[src/rtl/microprogram_iii.sv]
// Microprogrammed 8-bit accumulator CPU: 4-clock instructions sequenced by a
// 64-word control ROM indexed by {opcode, micro-step}; 16x8 register RAM preloaded on reset.
module microprogram_iii (
    input  logic       clock,
    input  logic       reset,
    input  logic [7:0] IN,
    output logic [7:0] OUT
);

    localparam logic [1:0] T0 = 2'd0;
    localparam logic [1:0] T1 = 2'd1;
    localparam logic [1:0] T2 = 2'd2;
    localparam logic [1:0] T3 = 2'd3;

    localparam logic [3:0] OP_LDA = 4'h1;
    localparam logic [3:0] OP_ADD = 4'h2;
    localparam logic [3:0] OP_SUB = 4'h3;
    localparam logic [3:0] OP_STA = 4'h4;
    localparam logic [3:0] OP_IN  = 4'h5;
    localparam logic [3:0] OP_OUT = 4'h6;
    localparam logic [3:0] OP_JMP = 4'h7;
    localparam logic [3:0] OP_JZ  = 4'h8;
    localparam logic [3:0] OP_JC  = 4'h9;
    localparam logic [3:0] OP_HLT = 4'hF;

    localparam int unsigned CW       = 14;
    localparam int unsigned B_MAR_PC = 0;
    localparam int unsigned B_IR_LD  = 1;
    localparam int unsigned B_PC_INC = 2;
    localparam int unsigned B_MAR_IR = 3;
    localparam int unsigned B_A_MEM  = 4;
    localparam int unsigned B_A_ADD  = 5;
    localparam int unsigned B_A_SUB  = 6;
    localparam int unsigned B_MEM_WR = 7;
    localparam int unsigned B_A_IN   = 8;
    localparam int unsigned B_OUT_LD = 9;
    localparam int unsigned B_JMP    = 10;
    localparam int unsigned B_JZ     = 11;
    localparam int unsigned B_JC     = 12;
    localparam int unsigned B_HLT    = 13;

    logic [7:0] a_q, a_d;
    logic [3:0] pc_q, pc_d;
    logic [3:0] mar_q, mar_d;
    logic [7:0] ir_q, ir_d;
    logic       z_q, z_d;
    logic       c_q, c_d;
    logic       halt_q, halt_d;
    logic [1:0] t_q, t_d;
    logic [7:0] out_q, out_d;
    logic [7:0] mem_q [16];
    logic [7:0] mem_d [16];

    logic [5:0]    uaddr;
    logic [CW-1:0] uc;
    logic [7:0]    mem_rd;
    logic [8:0]    sum;
    logic [7:0]    diff;

    function automatic logic [7:0] prog_word(input logic [3:0] addr);
        case (addr)
            4'd0:    prog_word = 8'h50;
            4'd1:    prog_word = 8'h2E;
            4'd2:    prog_word = 8'h60;
            4'd3:    prog_word = 8'h71;
            4'd14:   prog_word = 8'h01;
            default: prog_word = 8'h00;
        endcase
    endfunction

    // Control ROM: T0/T1 are the shared fetch words for every opcode.
    function automatic logic [CW-1:0] microcode(input logic [5:0] ua);
        logic [CW-1:0] w;
        w = '0;
        case (ua[1:0])
            T0: w[B_MAR_PC] = 1'b1;
            T1: begin
                w[B_IR_LD]  = 1'b1;
                w[B_PC_INC] = 1'b1;
            end
            T2: w[B_MAR_IR] = 1'b1;
            default: begin
                case (ua[5:2])
                    OP_LDA:  w[B_A_MEM]  = 1'b1;
                    OP_ADD:  w[B_A_ADD]  = 1'b1;
                    OP_SUB:  w[B_A_SUB]  = 1'b1;
                    OP_STA:  w[B_MEM_WR] = 1'b1;
                    OP_IN:   w[B_A_IN]   = 1'b1;
                    OP_OUT:  w[B_OUT_LD] = 1'b1;
                    OP_JMP:  w[B_JMP]    = 1'b1;
                    OP_JZ:   w[B_JZ]     = 1'b1;
                    OP_JC:   w[B_JC]     = 1'b1;
                    OP_HLT:  w[B_HLT]    = 1'b1;
                    default: w = '0;
                endcase
            end
        endcase
        microcode = w;
    endfunction

    assign uaddr  = {ir_q[7:4], t_q};
    assign uc     = microcode(uaddr);
    assign mem_rd = mem_q[mar_q];
    assign sum    = {1'b0, a_q} + {1'b0, mem_rd};
    assign diff   = a_q - mem_rd;
    assign OUT    = out_q;

    always_comb begin
        a_d    = a_q;
        pc_d   = pc_q;
        mar_d  = mar_q;
        ir_d   = ir_q;
        z_d    = z_q;
        c_d    = c_q;
        halt_d = halt_q;
        t_d    = t_q;
        out_d  = out_q;
        mem_d  = mem_q;
        if (!halt_q) begin
            t_d = t_q + 2'd1;
            if (uc[B_MAR_PC]) mar_d = pc_q;
            if (uc[B_IR_LD])  ir_d  = mem_rd;
            if (uc[B_PC_INC]) pc_d  = pc_q + 4'd1;
            if (uc[B_MAR_IR]) mar_d = ir_q[3:0];
            if (uc[B_A_MEM]) begin
                a_d = mem_rd;
                z_d = (mem_rd == 8'h00);
            end
            if (uc[B_A_ADD]) begin
                a_d = sum[7:0];
                c_d = sum[8];
                z_d = (sum[7:0] == 8'h00);
            end
            if (uc[B_A_SUB]) begin
                a_d = diff;
                c_d = (a_q >= mem_rd);
                z_d = (diff == 8'h00);
            end
            if (uc[B_MEM_WR]) mem_d[mar_q] = a_q;
            if (uc[B_A_IN]) begin
                a_d = IN;
                z_d = (IN == 8'h00);
            end
            if (uc[B_OUT_LD]) out_d = a_q;
            if (uc[B_JMP] || (uc[B_JZ] && z_q) || (uc[B_JC] && c_q)) pc_d = ir_q[3:0];
            if (uc[B_HLT]) halt_d = 1'b1;
        end
    end

    always_ff @(posedge clock or negedge reset) begin
        if (!reset) begin
            a_q    <= '0;
            pc_q   <= '0;
            mar_q  <= '0;
            ir_q   <= '0;
            z_q    <= 1'b0;
            c_q    <= 1'b0;
            halt_q <= 1'b0;
            t_q    <= T0;
            out_q  <= '0;
            for (int unsigned i = 0; i < 16; i++) mem_q[i] <= prog_word(4'(i));
        end else begin
            a_q    <= a_d;
            pc_q   <= pc_d;
            mar_q  <= mar_d;
            ir_q   <= ir_d;
            z_q    <= z_d;
            c_q    <= c_d;
            halt_q <= halt_d;
            t_q    <= t_d;
            out_q  <= out_d;
            for (int unsigned i = 0; i < 16; i++) mem_q[i] <= mem_d[i];
        end
    end

endmodule

[config.mk]
export PLATFORM = ihp-sg13g2
export DESIGN_NAME = microprogram_iii
export DESIGN_NICKNAME = d
export VERILOG_FILES = /design/src/rtl/microprogram_iii.sv
export SDC_FILE = /design/constraint.sdc
export NUM_CORES = 1
export LEC_CHECK = 0
export ABC_AREA = 0
export BUFFER_PORTS_ARGS = -buffer_cell sg13g2_buf_2
export CAP_MARGIN = 15
export CORE_MARGIN = 24
export CORE_UTILIZATION = 60
export CTS_BUF_LIST = sg13g2_buf_4 sg13g2_buf_8
export DETAILED_ROUTE_END_ITERATION = 16
export HOLD_SLACK_MARGIN = 0.12
export PLACE_DENSITY = 0.83
export SETUP_SLACK_MARGIN = 0.2
export SLEW_MARGIN = 20
export SYNTH_ARGS = -nofsm -noshare
export SYNTH_HDL_FRONTEND = slang
export SYNTH_SLANG_ARGS = --single-unit
[constraint.sdc]
create_clock -name clock -period 4.1 [get_ports clock]
set_input_delay 0.205 -clock clock [delete_from_list [all_inputs] [get_ports clock]]
set_output_delay 0.205 -clock clock [all_outputs]
set_load 0.01 [all_outputs]
Yosys cells after proc, flatten, opt, wreduce, memory -nomap -nowiden
Cells that the tools add are included.
- add/sub/neg operators: 4
- $mul: 0
- div/mod/pow operators: 0
- $lt $le $gt $ge: 3
- equal/unequal tests: 12
- shifts and indexed selects: 0
- multiplexer cells: 36
- bitwise gates (word level): 2
- reductions and logical operators: 22
- operators by type and width (cell ; number):
    bitwise mux 128 bit ; 1
    two-way mux 8 bit ; 7
    binary-select mux 8 bit (select 4 bit) ; 1
    demux 8 bit (select 4 bit) ; 1
    logical NOT 8 bit ; 4
    two-way mux 1 bit ; 20
    equality test 4 x 3 -> 1 bit (second input constant) ; 4
    two-way mux 4 bit ; 4
    AND reduction 2 bit ; 7
    equality test 4 bit (second input constant) ; 3
    two-way mux 10 bit ; 1
    adder 8 x 8 -> 9 bit ; 1
    equality test 4 x 2 -> 1 bit (second input constant) ; 2
    >= comparator 8 bit ; 1
    subtractor 8 bit ; 1
    nonzero test 2 bit ; 3
    >= comparator 5 bit (second input constant) ; 1
    less-than comparator 5 x 1 -> 1 bit (second input constant) ; 1
    inverter 4 -> 5 bit ; 1
    adder 4 x 1 -> 4 bit (second input constant) ; 1
    equality test 4 x 1 -> 1 bit (second input constant) ; 1
    nonzero test 4 bit ; 1
    logical AND 1 bit ; 3
    OR reduction 3 bit ; 1
    7 further kinds ; 8
- register bits after elaboration: 165
- bits in latches: 0
- memory bits (writable): 0
- memory bits (read-only): 0
- input bits: 10
- output and inout port bits: 8
- logic and storage cells: 104
- memories kept: 0

Longest topological paths before layout
Gate-level depths: netlist of run 1.
- word-level depth: 9
- depth in mapped cells: 16
- gate-level depth less buffers: 12

Worst setup path before layout of run 1
No wires, ideal clock.
- path kind: reg-to-reg
- start: reg mar_q[0]
- end: reg a_q[7]
- setup time: 0.138 ns
- data arrival time: 1.997 ns
- data required time: 3.962 ns
- setup slack: 1.965 ns
- cell stages (with the launch flop): 16
- buffers on the path: 4
- period minus slack after synthesis: 2.135 ns
- cells stage by stage: dfrbpq_1 buf_16 buf_16 mux2_1 mux4_1 o21ai_1 buf_8 a221oi_1 a21o_1 a221oi_1 buf_2 a21oi_2 o21ai_1 nand4_1 xnor2_1 a221oi_1
- cells in the longest elaborated chain, start to end: 8
- elaborated cells on any way between the ends: 10
- those cells by class: 2 x add/sub; 7 x mux; 1 x bitwise
- ends and longest elaborated chain (what ; RTL line ; source):
    start, declared ; 44 ; logic [3:0] mar_q, mar_d;
    start signal, assigned ; 165 ; mar_q <= mar_d;
    inverter 4 -> 5 bit (implied by the code) (*) ; 103 ; assign mem_rd = mem_q[mar_q];
    binary-select mux 8 bit (select 4 bit) (*) ; 103 ;
    two-way mux 8 bit (implied by the code) (*) (2 in series) ; 103 ;
    adder 8 x 8 -> 9 bit or two-way mux 8 bit (tied branches) ; 104, 125 ;
    two-way mux 8 bit ; 129 ; if (uc[B_A_ADD]) begin
    two-way mux 8 bit (*) ; 134 ; if (uc[B_A_SUB]) begin
    two-way mux 8 bit (*) ; 140 ; if (uc[B_A_IN]) begin
    end signal, assigned ; 152 ; a_q <= '0;
    end signal, assigned ; 163 ; a_q <= a_d;
    end, declared ; 42 ; logic [7:0] a_q, a_d;
Mark *: on every way between the ends. The rest lies on a longest branch, timed or not. The select of a mux whose other input is x is not followed.
A chain may end at the register's enable or synchronous reset.

Worst setup path after layout of run 1
Ends and elaborated chain as after synthesis.

==> results of run 1 <==
-- through the flow --
| step | worst slack (ps) | cell area (um2) |
|---|---|---|
| 6_report | 1060 | 17500 |
| 5_1_grt | 888 | 17500 |
| 4_1_cts | 1120 | 17500 |
| 3_5_place_dp | 1140 | 16300 |
| 3_3_place_gp | 1230 | 16300 |
| 2_1_floorplan | 1960 | 16200 |
-- cell usage after synthesis, types with 6 or more instances --
master,number
dfrbpq_1,165
nand2_1,128
o21ai_1,116
mux2_1,88
buf_1,60
nor2_1,51
a21oi_1,39
mux4_1,32
inv_1,28
xnor2_1,19
nor3_1,16
nand3_1,13
buf_2,11
a22oi_1,10
nand2b_1,10
a221oi_1,9
and2_1,8
nor2b_1,7
nor4_1,6
or2_1,6
or3_1,6
-- placed cells by master (no fill, tap or decap), types with 4 or more instances in the layout --
cell	netlist	layout
a21o_1	5	5
a21oi_1	39	39
a221oi_1	9	9
a22oi_1	10	10
and2_1	8	8
and3_1	5	5
and4_1	4	4
buf_1	60	99
buf_2	11	17
buf_8	5	49
dfrbpq_1	165	165
inv_1	28	33
mux2_1	88	88
mux4_1	32	32
nand2_1	128	128
nand2b_1	10	10
nand3_1	13	13
nand4_1	5	5
nor2_1	51	51
nor2b_1	7	7
nor3_1	16	16
nor4_1	6	6
o21ai_1	116	116
or2_1	6	6
or3_1	6	6
xnor2_1	19	19
-- routing by layer --
layer	routed length (um)	track usage (%)	part of all wire [%]
Metal3	13600	14.4	44
Metal5	0	0	0
Metal2	15300	22.4	50
Metal4	1660	0.583	5.4
-- worst max-delay path: stages (launching register included) --
cell	delay [ps]
dfrbpq_1	250
buf_1	210
buf_1	280
mux2_1	220
mux4_1	240
o21ai_1	130
buf_1	190
a221oi_1	110
a21o_1	150
a221oi_1	380
a21oi_2	190
o21ai_1	130
nand4_1	150
xnor2_1	130
a221oi_1	130
-- sequential cells by signal (all words and copies together) (netlist names) --
register  flops
c_q           1
mem_q       128
halt_q        1
OUT           8
a_q           8
t_q           2
mar_q         4
ir_q          8
pc_q          4
z_q           1
-- kinds of logic after synthesis --
kind of cell    count (synthesis)  synth area share [%]
mux                           120                  17.4
xor+xnor                       22                  1.97
flops                         165                  49.8
buf+inv                       110                  6.01
simple gates                  275                  14.2
compound gates                180                  10.6
-- power breakdown --
group / internal [mW] / switching (mW) / total, mW
sequential: 2.21 / 0.0248 / 2.23
clock: 0.877 / 0.485 / 1.36
combinational: 0.0943 / 0.185 / 0.279
-- worst max-delay path by stage --
stage | startpoint | depth (start not counted) | endpoint
floorplan | mar_q[0]$_DFFE_PN0P_ | 15 | a_q[7]$_DFFE_PN0P_
global placement | mar_q[0]$_DFFE_PN0P_ | 14 | a_q[7]$_DFFE_PN0P_
detailed placement | mar_q[0]$_DFFE_PN0P_ | 14 | a_q[7]$_DFFE_PN0P_
CTS | mar_q[0]$_DFFE_PN0P_ | 14 | a_q[7]$_DFFE_PN0P_
global route | mar_q[0]$_DFFE_PN0P_ | 14 | a_q[7]$_DFFE_PN0P_
finish | mar_q[0]$_DFFE_PN0P_ | 14 | a_q[7]$_DFFE_PN0P_
-- area by class of cell --
type	count	area, um2
inverter	30	171
sequential	165	8080
clock inverter	5	27.2
clock buffer	49	1160
fill	1163	8570
timing repair buffer	117	889
multi-input combinational	597	7160
==> reports/metrics.yaml, run 1 <==
status:
  outcome: "finished with violations"
  violations: "max-fanout violations"
clocking:
  path_clk_slew_ps: 30
  clk_latency_ps: 310
  cts_hold_buf: 1
  clockBufferDepth: 3
  cts_resized: 0
  cts_tree: "done"
  ctsHtreeMaxLevel: 5
  numCtsBuffers: 49
  cts_setup_buffers: 0
  clock-root-buffer: "buf_8"
  cts_num_sinks: 165
yosys:
  synth_top_area_cell: "dfrbpq_1"
  synth_cell_types: 38
  ys_top_cells_by_area: "dfrbpq_1 (50%), mux2_1 (9.8%), mux4_1 (7.5%), o21ai_1 (6.5%), nand2_1 (5.7%)"
  synth_largest_type_area_fraction_pct: 49.8
  syn_nets: 882
  ys_ff_latch: 165
  syn-instance-count: 872
  avgSynthCellArea_um2: 18.6
  synth_area_um2: 16200
  ys_seq_area_share_pct: 49.8
  ys_warn_count: 1
  ys.flop_type: "dfrbpq_1"
timing:
  hold_viol: 0
  final.period_utilization_pct: 74.1
  clock_skew_ps: 7.93
  maxSlewViolCount: 0
  tns_ps: 0
  fmax_mhz: 329
  tightest_slew_ps: 565
  setup_violations: 0
  slew_headroom_pct: 77.5
  hold_ws_ps: 184
  fanout_violations: 1
  rsz0062_at_grt: "false"
  fin_crit_ps: 3040
min_path:
  hold_end: "a_q[0]$_DFFE_PN0P_"
  hp-class: "input pin to flip-flop"
  min_path_cells: 4
  min-delay-start: "IN[0]"
setup_path:
  reg2reg_depth: 14
  worstPathMaxFanout: 8
  r2r-start: "mar_q[0]$_DFFE_PN0P_"
  cp-start-kind: "flip-flop"
  critPathKind: "flip-flop to flip-flop"
  rrSetupSlack_ps: 1060
  required_ps: 4270
  end_kind: "flip-flop"
  cp.arrival_ps: 3210
  r2r_end: "a_q[7]$_DFFE_PN0P_"
detailed_routing:
  vias: 6997
  drt-initial-drc-count: 433
  drt_wl_total_um: 30500
  post_drt_wl_per_cell_um: 31.7
  drc: 0
  drtPass1Iterations: 5
  ant_nets: 0
  viasPerCell: 7.27
floorplan:
  die_width_um: 212
  core_um2: 26100
  num_rows: 42
  ioPinCount: 18
  start_util_pct: 62.2
  tapCellCount: 0
  fp.dieArea_um2: 45100
  die_h_um: 212
grt:
  grt_start_max_net_pins: 17
  grt_pass1_wl_um: 47900
  grt_pass1_vias: 7002
  grt_util_all_layers_pct: 9.11
  antenna_found_initial: 0
  overflow: 0
pwr:
  p_leak_nw: 655
  power_density_nw_per_um2: 222
  ir_drop_uv: 5560
  power_mw: 3.87
flow_run:
  cap_violations: 0
place:
  dp_hpwl_um: 22600
  dp_cells: 908
  place_congestion: 0.492
  io_buffers: 17
layout:
  stdcell_count: 963
  syn_to_final_growth_pct: 7.82
  drive_gt1_share_pct: 7.58
  utilization_pct: 67.1
  diodes: 0
  fin_nets: 970
Power figures use the tool's default switching activity.
==> run 2: changes to the inputs <==
Settings changed: ABC_AREA 0 to 1.
Clock period 4.1 ns to 2.9 ns, I/O delays scaled along.
==> run 2 against run 1 <==
Compared with the run above:
- highest routed layer is now Metal5
- non-clock buffer count grew 22
- critical path depth rose by 12
- power grew 41%
- synthesized cell count grew 12%
- critical path type unchanged
- the flow still finishes with violations (max-fanout violations)
==> reports/metrics.yaml, run 2 <==
setup_path:
  crit_path_top_delay_cell: "dfrbpq_1"
  cp_top_family: "simple AND/OR/NAND/NOR gates"
  path_buf_inv: 4  # +1
  critPathKind: "flip-flop to flip-flop"
  cp_slowest_stage_delay_ps: 210  # -170 ps
  cp.arrival_ps: 2700  # -510 ps
  end_kind: "flip-flop"
  cp_common_cell: "nand2_2"
  worstPathMaxFanout: 8  # unchanged
  required_ps: 3090  # -1180 ps
  rrSetupSlack_ps: 390  # -670 ps
  cp-start-kind: "flip-flop"
status:
  outcome: "finished with violations"
  violations: "max-fanout violations"
yosys:
  ys.flop_type: "dfrbpq_1"
  yosysMostFrequentCell: "nand2_1"
  synth_compound_area_share_pct: 17.1  # +6.4 points
  synth_comb_area_leader: "simple AND/OR/NAND/NOR gates"
  synth_area_um2: 15100  # -7.1%
  avgSynthCellArea_um2: 15.5  # -17%
  synth_cell_types: 29  # -24%
  synth_top_area_cell: "dfrbpq_1"
  ys_warn_count: 1  # unchanged
  syn_nets: 984  # +12%
  synth_largest_type_area_fraction_pct: 53.7  # +3.8 points
  ys_ff_latch: 165  # unchanged
  synth_xor_area_share_pct: 1.83  # -0.14 points
  syn-instance-count: 974  # +12%
  synthMuxAreaShare_pct: 0  # -17 points
  synthSimpleGateAreaFrac_pct: 20.5  # +6.3 points
  ys_top_cells_by_area: "dfrbpq_1 (54%), nand2_1 (11%), o21ai_1 (9.9%), a22oi_1 (4.5%), buf_1 (2.7%)"
  yosys-top-cells-count: "nand2_1 (237), dfrbpq_1 (165), o21ai_1 (164)"
  ys_seq_area_share_pct: 53.7  # +3.8 points
detailed_routing:
  drt-initial-drc-count: 553  # +28%
  post_drt_wl_per_cell_um: 27.1  # -14%
  drt_wl_total_um: 29700  # -2.7%
  drc: 0  # unchanged
  vias: 7426  # +6.1%
  drtPass1Iterations: 5  # unchanged
  viasPerCell: 6.78  # -6.7%
  ant_nets: 0  # unchanged
pwr:
  power_density_nw_per_um2: 327  # +48%
  power_mw: 5.45  # +41%
  ir_drop_uv: 16500  # +200%
  p_leak_nw: 603  # -7.9%
flow_run:
  cap_violations: 0  # unchanged
grt:
  grt_pass1_vias: 7249  # +3.5%
  antenna_found_initial: 0  # unchanged
  grt_start_max_net_pins: 17  # unchanged
  grt_pass1_wl_um: 46800  # -2.2%
  overflow: 0  # unchanged
  grt_util_all_layers_pct: 9.38  # +0.27 points
timing:
  hold_viol: 0  # unchanged
  tns_ps: 0  # unchanged
  setup_violations: 0  # unchanged
  maxSlewViolCount: 0  # unchanged
  clock_skew_ps: 7.23  # -0.698 ps
  slew_headroom_pct: 85.1  # +7.6 points
  fin_crit_ps: 2510  # -527 ps
  rsz0062_at_grt: "false"
  fanout_violations: 1  # unchanged
  final.period_utilization_pct: 86.5  # +12 points
  fmax_mhz: 399  # +21%
  tightest_slew_ps: 373  # -192 ps
floorplan:
  start_util_pct: 61.4  # -0.86 points
  ioPinCount: 18  # unchanged
  fp.dieArea_um2: 42600  # -5.5%
  core_um2: 24500  # -5.8%
  die_h_um: 206  # -2.8%
  num_rows: 41  # -2.4%
  die_width_um: 206  # -2.8%
  tapCellCount: 0  # unchanged
layout:
  mostFrequentLayoutCell: "nand2_1"
  largest_reg_flops: 128  # unchanged
  syn_to_final_growth_pct: 10.8
  final_cell_mix: "nand2_1 (237), dfrbpq_1 (165), o21ai_1 (164)"
  utilization_pct: 68.0  # +0.88 points
  diodes: 0  # unchanged
  top_register: "mem_q"
  fin_nets: 1102  # +14%
  stdcell_count: 1095  # +14%
  drive_gt1_share_pct: 10.2  # +2.6 points
  fillCellCount: 1119  # -3.8%
clocking:
  cts_num_sinks: 165  # unchanged
  numCtsBuffers: 49  # unchanged
  path_clk_slew_ps: 30  # about the same
  cts_tree: "done"
  ctsHtreeMaxLevel: 5  # unchanged
  clockBufferDepth: 3  # unchanged
  clk_latency_ps: 310  # about the same
  clock-root-buffer: "buf_8"
place:
  dp_hpwl_um: 21400  # -5.4%
  dp_cells: 1028  # +13%
  place_congestion: 0.500  # +1.6%
  io_buffers: 17  # unchanged
min_path:
  hp-class: "flip-flop to flip-flop"
==> run 2: cell families after synthesis <==
logic type             count (synthesis)
AND/OR/NAND/NOR                      386
flip-flops                           165
AO/OA/AOI/OAI                        268
XOR/XNOR                              19
buffers and inverters                136
==> run 2: layout make-up <==
| class | instances | area [um2] | area share (%) |
|---|---|---|---|
| repair buffers | 139 | 1130 | 6.75 |
| flip-flops and latches | 165 | 8080 | 48.4 |
| multi-input cells | 673 | 5930 | 35.6 |
| inverters | 64 | 363 | 2.17 |
| clock inverters | 5 | 27.2 | 0.163 |
| clock buffers | 49 | 1160 | 6.93 |
==> run 2: tightest hold or removal path, delay by kind of cell, from the launching register on <==
kind             cells  cell delay (ps)
AO/OA/AOI/OAI        1               40
flip-flops           1              170
AND/OR/NAND/NOR      1               40
==> run 2: through the flow <==
stage | setup slack (ps) | cell area (um2) | hold slack (ps)
floorplan | 1040 | 15100 | 242
global placement | 529 | 15300 | 277
detailed placement | 410 | 15300 | 281
CTS | 394 | 16700 | 289
global route | 199 | 16700 | 301
finish | 391 | 16700 | 287
==> run 2: timing repair <==
action | 4_1_cts | 5_1_grt
hold buffers | 9 | 0
setup buffers | 0 | 4
gates resized for setup | 0 | 2
endpoints found under the setup margin | 0 | 3
hold endpoints to repair | 10 | 0
==> run 2: report_power, final <==
group	internal, mW	switching [mW]
Sequential	3.12	0.0339
Clock	1.24	0.695
Combinational	0.116	0.246
==> run 2: worst paths after layout <==
kind                                          end  depth (start not counted)                   start
setup / recovery               a_q[6]$_DFFE_PN0P_                         26    mar_q[1]$_DFFE_PN0P_
hold / removal             mem_q[100]$_DFFE_PN1P_                          2  mem_q[100]$_DFFE_PN1P_
setup reg to reg               a_q[6]$_DFFE_PN0P_                         26    mar_q[1]$_DFFE_PN0P_
hold reg to reg            mem_q[100]$_DFFE_PN1P_                          2  mem_q[100]$_DFFE_PN1P_
max in group asynchronous   mem_q[77]$_DFFE_PN0P_                          6                   reset
min in group asynchronous  mem_q[126]$_DFFE_PN1P_                          2                   reset
==> run 2: metal layers <==
| layer | global-route usage (%) | vias up | routed length [um] |
|---|---|---|---|
| Metal4 | 0.491 | 13 | 2010 |
| Metal5 | 0 | - | 85 |
| Metal2 | 22.6 | 3451 | 14200 |
| Metal1 | - | 3627 | - |
| Metal3 | 15.3 | 335 | 13500 |
==> run 3: changes to the inputs <==
==> constraint.sdc (replaced) <==
create_clock -name clock -period 2.9 [get_ports clock]
set_input_delay 0 -clock clock [delete_from_list [all_inputs] [get_ports clock]]
set_output_delay 0 -clock clock [all_outputs]
set_load 0.01 [all_outputs]
==> run 3 against run 2 <==
Compared with the run above:
- largest cell class unchanged
- sequential share of layout area rose by 0.10 points
- sequential cell count did not move
- non-clock buffer count fell by 5
- fmax rose by 0.98%
- via count fell by 2.9%
- design area fell by 0.21%
- setup slack improved by 24 ps
- critical path type unchanged
- clock power barely moved
- the run still ends with max-fanout violations unresolved
- power fell by 0.34%
- die area did not move
- register-to-register slack improved by 20 ps
- core utilization fell by 0.14 points
==> reports/metrics.yaml, run 3 (synthesis results as in run 2) <==
timing:
  setup_violations: 0  # unchanged
  slew_headroom_pct: 86.0  # +0.86 points
  tightest_slew_ps: 352  # -21.5 ps
  fmax_mhz: 402  # +0.98%
  fin_crit_ps: 2480  # -24.4 ps
  rsz0062_at_grt: "false"
  final.period_utilization_pct: 85.7  # -0.84 points
  clock_skew_ps: 9.20  # +1.97 ps
  tns_ps: 0  # unchanged
  maxSlewViolCount: 0  # unchanged
  fanout_violations: 1  # unchanged
  hold_viol: 0  # unchanged
clocking:
  cts_num_sinks: 165  # unchanged
  cts_setup_buffers: 0  # unchanged
  cts_tree: "done"
  clockBufferDepth: 3  # unchanged
  clk_latency_ps: 310  # about the same
  clock-root-buffer: "buf_8"
  numCtsBuffers: 49  # unchanged
  path_clk_slew_ps: 30  # about the same
  ctsHtreeMaxLevel: 5  # unchanged
place:
  dp_hpwl_um: 21000  # -1.7%
  place_congestion: 0.497  # -0.58%
  place_area_um2: 15300  # about the same
  io_buffers: 17  # unchanged
flow_run:
  cap_violations: 0  # unchanged
min_path:
  hp-class: "flip-flop to flip-flop"
setup_path:
  critPathKind: "flip-flop to flip-flop"
  end_kind: "flip-flop"
  cp-start-kind: "flip-flop"
  required_ps: 3090  # about the same
  worstPathMaxFanout: 8  # unchanged
  cp.arrival_ps: 2680  # -20 ps
detailed_routing:
  drt_wl_total_um: 28600  # -3.6%
  drc: 0  # unchanged
  viasPerCell: 6.61  # -2.5%
  wl_metal2_um: 14000  # -1.1%
  dr_wl_metal3_um: 13000  # -3.3%
  post_drt_wl_per_cell_um: 26.3  # -3.2%
  vias: 7209  # -2.9%
  drt-initial-drc-count: 550  # -0.54%
  metal4WireLength_um: 1590  # -20%
  drtPass1Iterations: 5  # unchanged
  ant_nets: 0  # unchanged
layout:
  drive_gt1_share_pct: 10.4  # +0.14 points
  largest_reg_flops: 128  # unchanged
  diodes: 0  # unchanged
  top_register: "mem_q"
  fin_nets: 1097  # -0.45%
  utilization_pct: 67.8  # -0.14 points
  syn_to_final_growth_pct: 10.6
  final_area_um2: 16700  # -0.21%
  mostFrequentLayoutCell: "nand2_1"
  final_cell_mix: "nand2_1 (237), dfrbpq_1 (165), o21ai_1 (164)"
floorplan:
  tapCellCount: 0  # unchanged
  core_um2: 24500  # unchanged
  start_util_pct: 61.4  # unchanged
  die_width_um: 206  # unchanged
  die_h_um: 206  # unchanged
  ioPinCount: 18  # unchanged
  fp.dieArea_um2: 42600  # unchanged
  num_rows: 41  # unchanged
status:
  outcome: "finished with violations"
  violations: "max-fanout violations"
grt:
  grt_pass1_wl_um: 45300  # -3.4%
  antenna_found_initial: 0  # unchanged
  grt_start_max_net_pins: 17  # unchanged
  overflow: 0  # unchanged
  grt_pass1_vias: 7062  # -2.6%
  grt_util_all_layers_pct: 9.06  # -0.32 points
pwr:
  power_density_nw_per_um2: 326  # -0.14%
  p_leak_nw: 597  # -0.99%
  ir_drop_uv: 9030  # -45%
==> run 3: cell types whose count changed in the layout (fill, tap and decap cells not counted), sizes merged <==
cell,change
buf,-5
==> run 3: power breakdown <==
group	switching (mW)	internal, mW
Clock	0.679	1.24
Combinational	0.243	0.116
Sequential	0.0337	3.12
Total	0.956	4.48
==> run 3: critical path, stage by stage (launching register included) <==
cell and delay (ps):
dfrbpq_1 210, buf_2 140, nor2_2 170, buf_1 180
buf_1 190, a22oi_1 110, nand2_1 50, nand2_1 50
nand2_1 50, nor2_2 70, nor2_1 130, o21ai_1 120
nand2_1 70, nand2b_2 70, nand2_2 40, nand2_2 60
nand2_2 40, nand2_2 60, nand2_2 40, nand2_1 60
xnor2_1 110, nor3_1 110, a21oi_1 90, nand2_1 70
nand2_2 50, nand2_2 30
==> run 3: through the flow <==
stage	hold slack [ps]	power, mW	cells	setup WS (ps)
after global routing	291	5.57	1090	202
final	288	5.44	1090	415
after CTS	290	5.43	1090	411
after global placement	247	3.52	1027	527
after detailed placement	246	3.53	1027	420
after floorplan	97.0	3.38	974	1040
==> run 3: metal layers <==
metal	up-vias	part of all wire, %	global-route usage (%)
Metal5	-	0.070	0
Metal1	3611	-	-
Metal2	3353	49	22.0
Metal3	239	45	14.8
Metal4	6	5.6	0.240
==> run 3: path summary, 6_finish.rpt <==
kind                                         from                      to  slack (ps)  cells past startpoint
max                          mar_q[1]$_DFFE_PN0P_         z_q$_DFFE_PN0P_         420                     25
min                        mem_q[124]$_DFFE_PN1P_  mem_q[124]$_DFFE_PN1P_         290                      2
max reg2reg                  mar_q[1]$_DFFE_PN0P_         z_q$_DFFE_PN0P_         420                     25
min reg2reg                mem_q[124]$_DFFE_PN1P_  mem_q[124]$_DFFE_PN1P_         290                      2
max in group asynchronous                   reset   mem_q[78]$_DFFE_PN0P_        1600                      6
min in group asynchronous                   reset      OUT[6]$_DFFE_PN0P_         310                      2
==> run 3: final cells by class <==
| cell class | count | area (um2) |
|---|---|---|
| Timing Repair Buffer | 134 | 1090 |
| Clock buffer | 49 | 1160 |
| Inverter | 64 | 363 |
| Clock inverter | 5 | 27.2 |
| Multi-Input combinational cell | 673 | 5930 |
| Fill cell | 1151 | 7890 |
| Sequential cell | 165 | 8080 |
==> run 3: timing repair <==
item,in CTS,in global routing
resized for setup,0,2
endpoints found under the setup margin,0,3
endpoints found under the hold margin,16,0
hold buffers,9,0
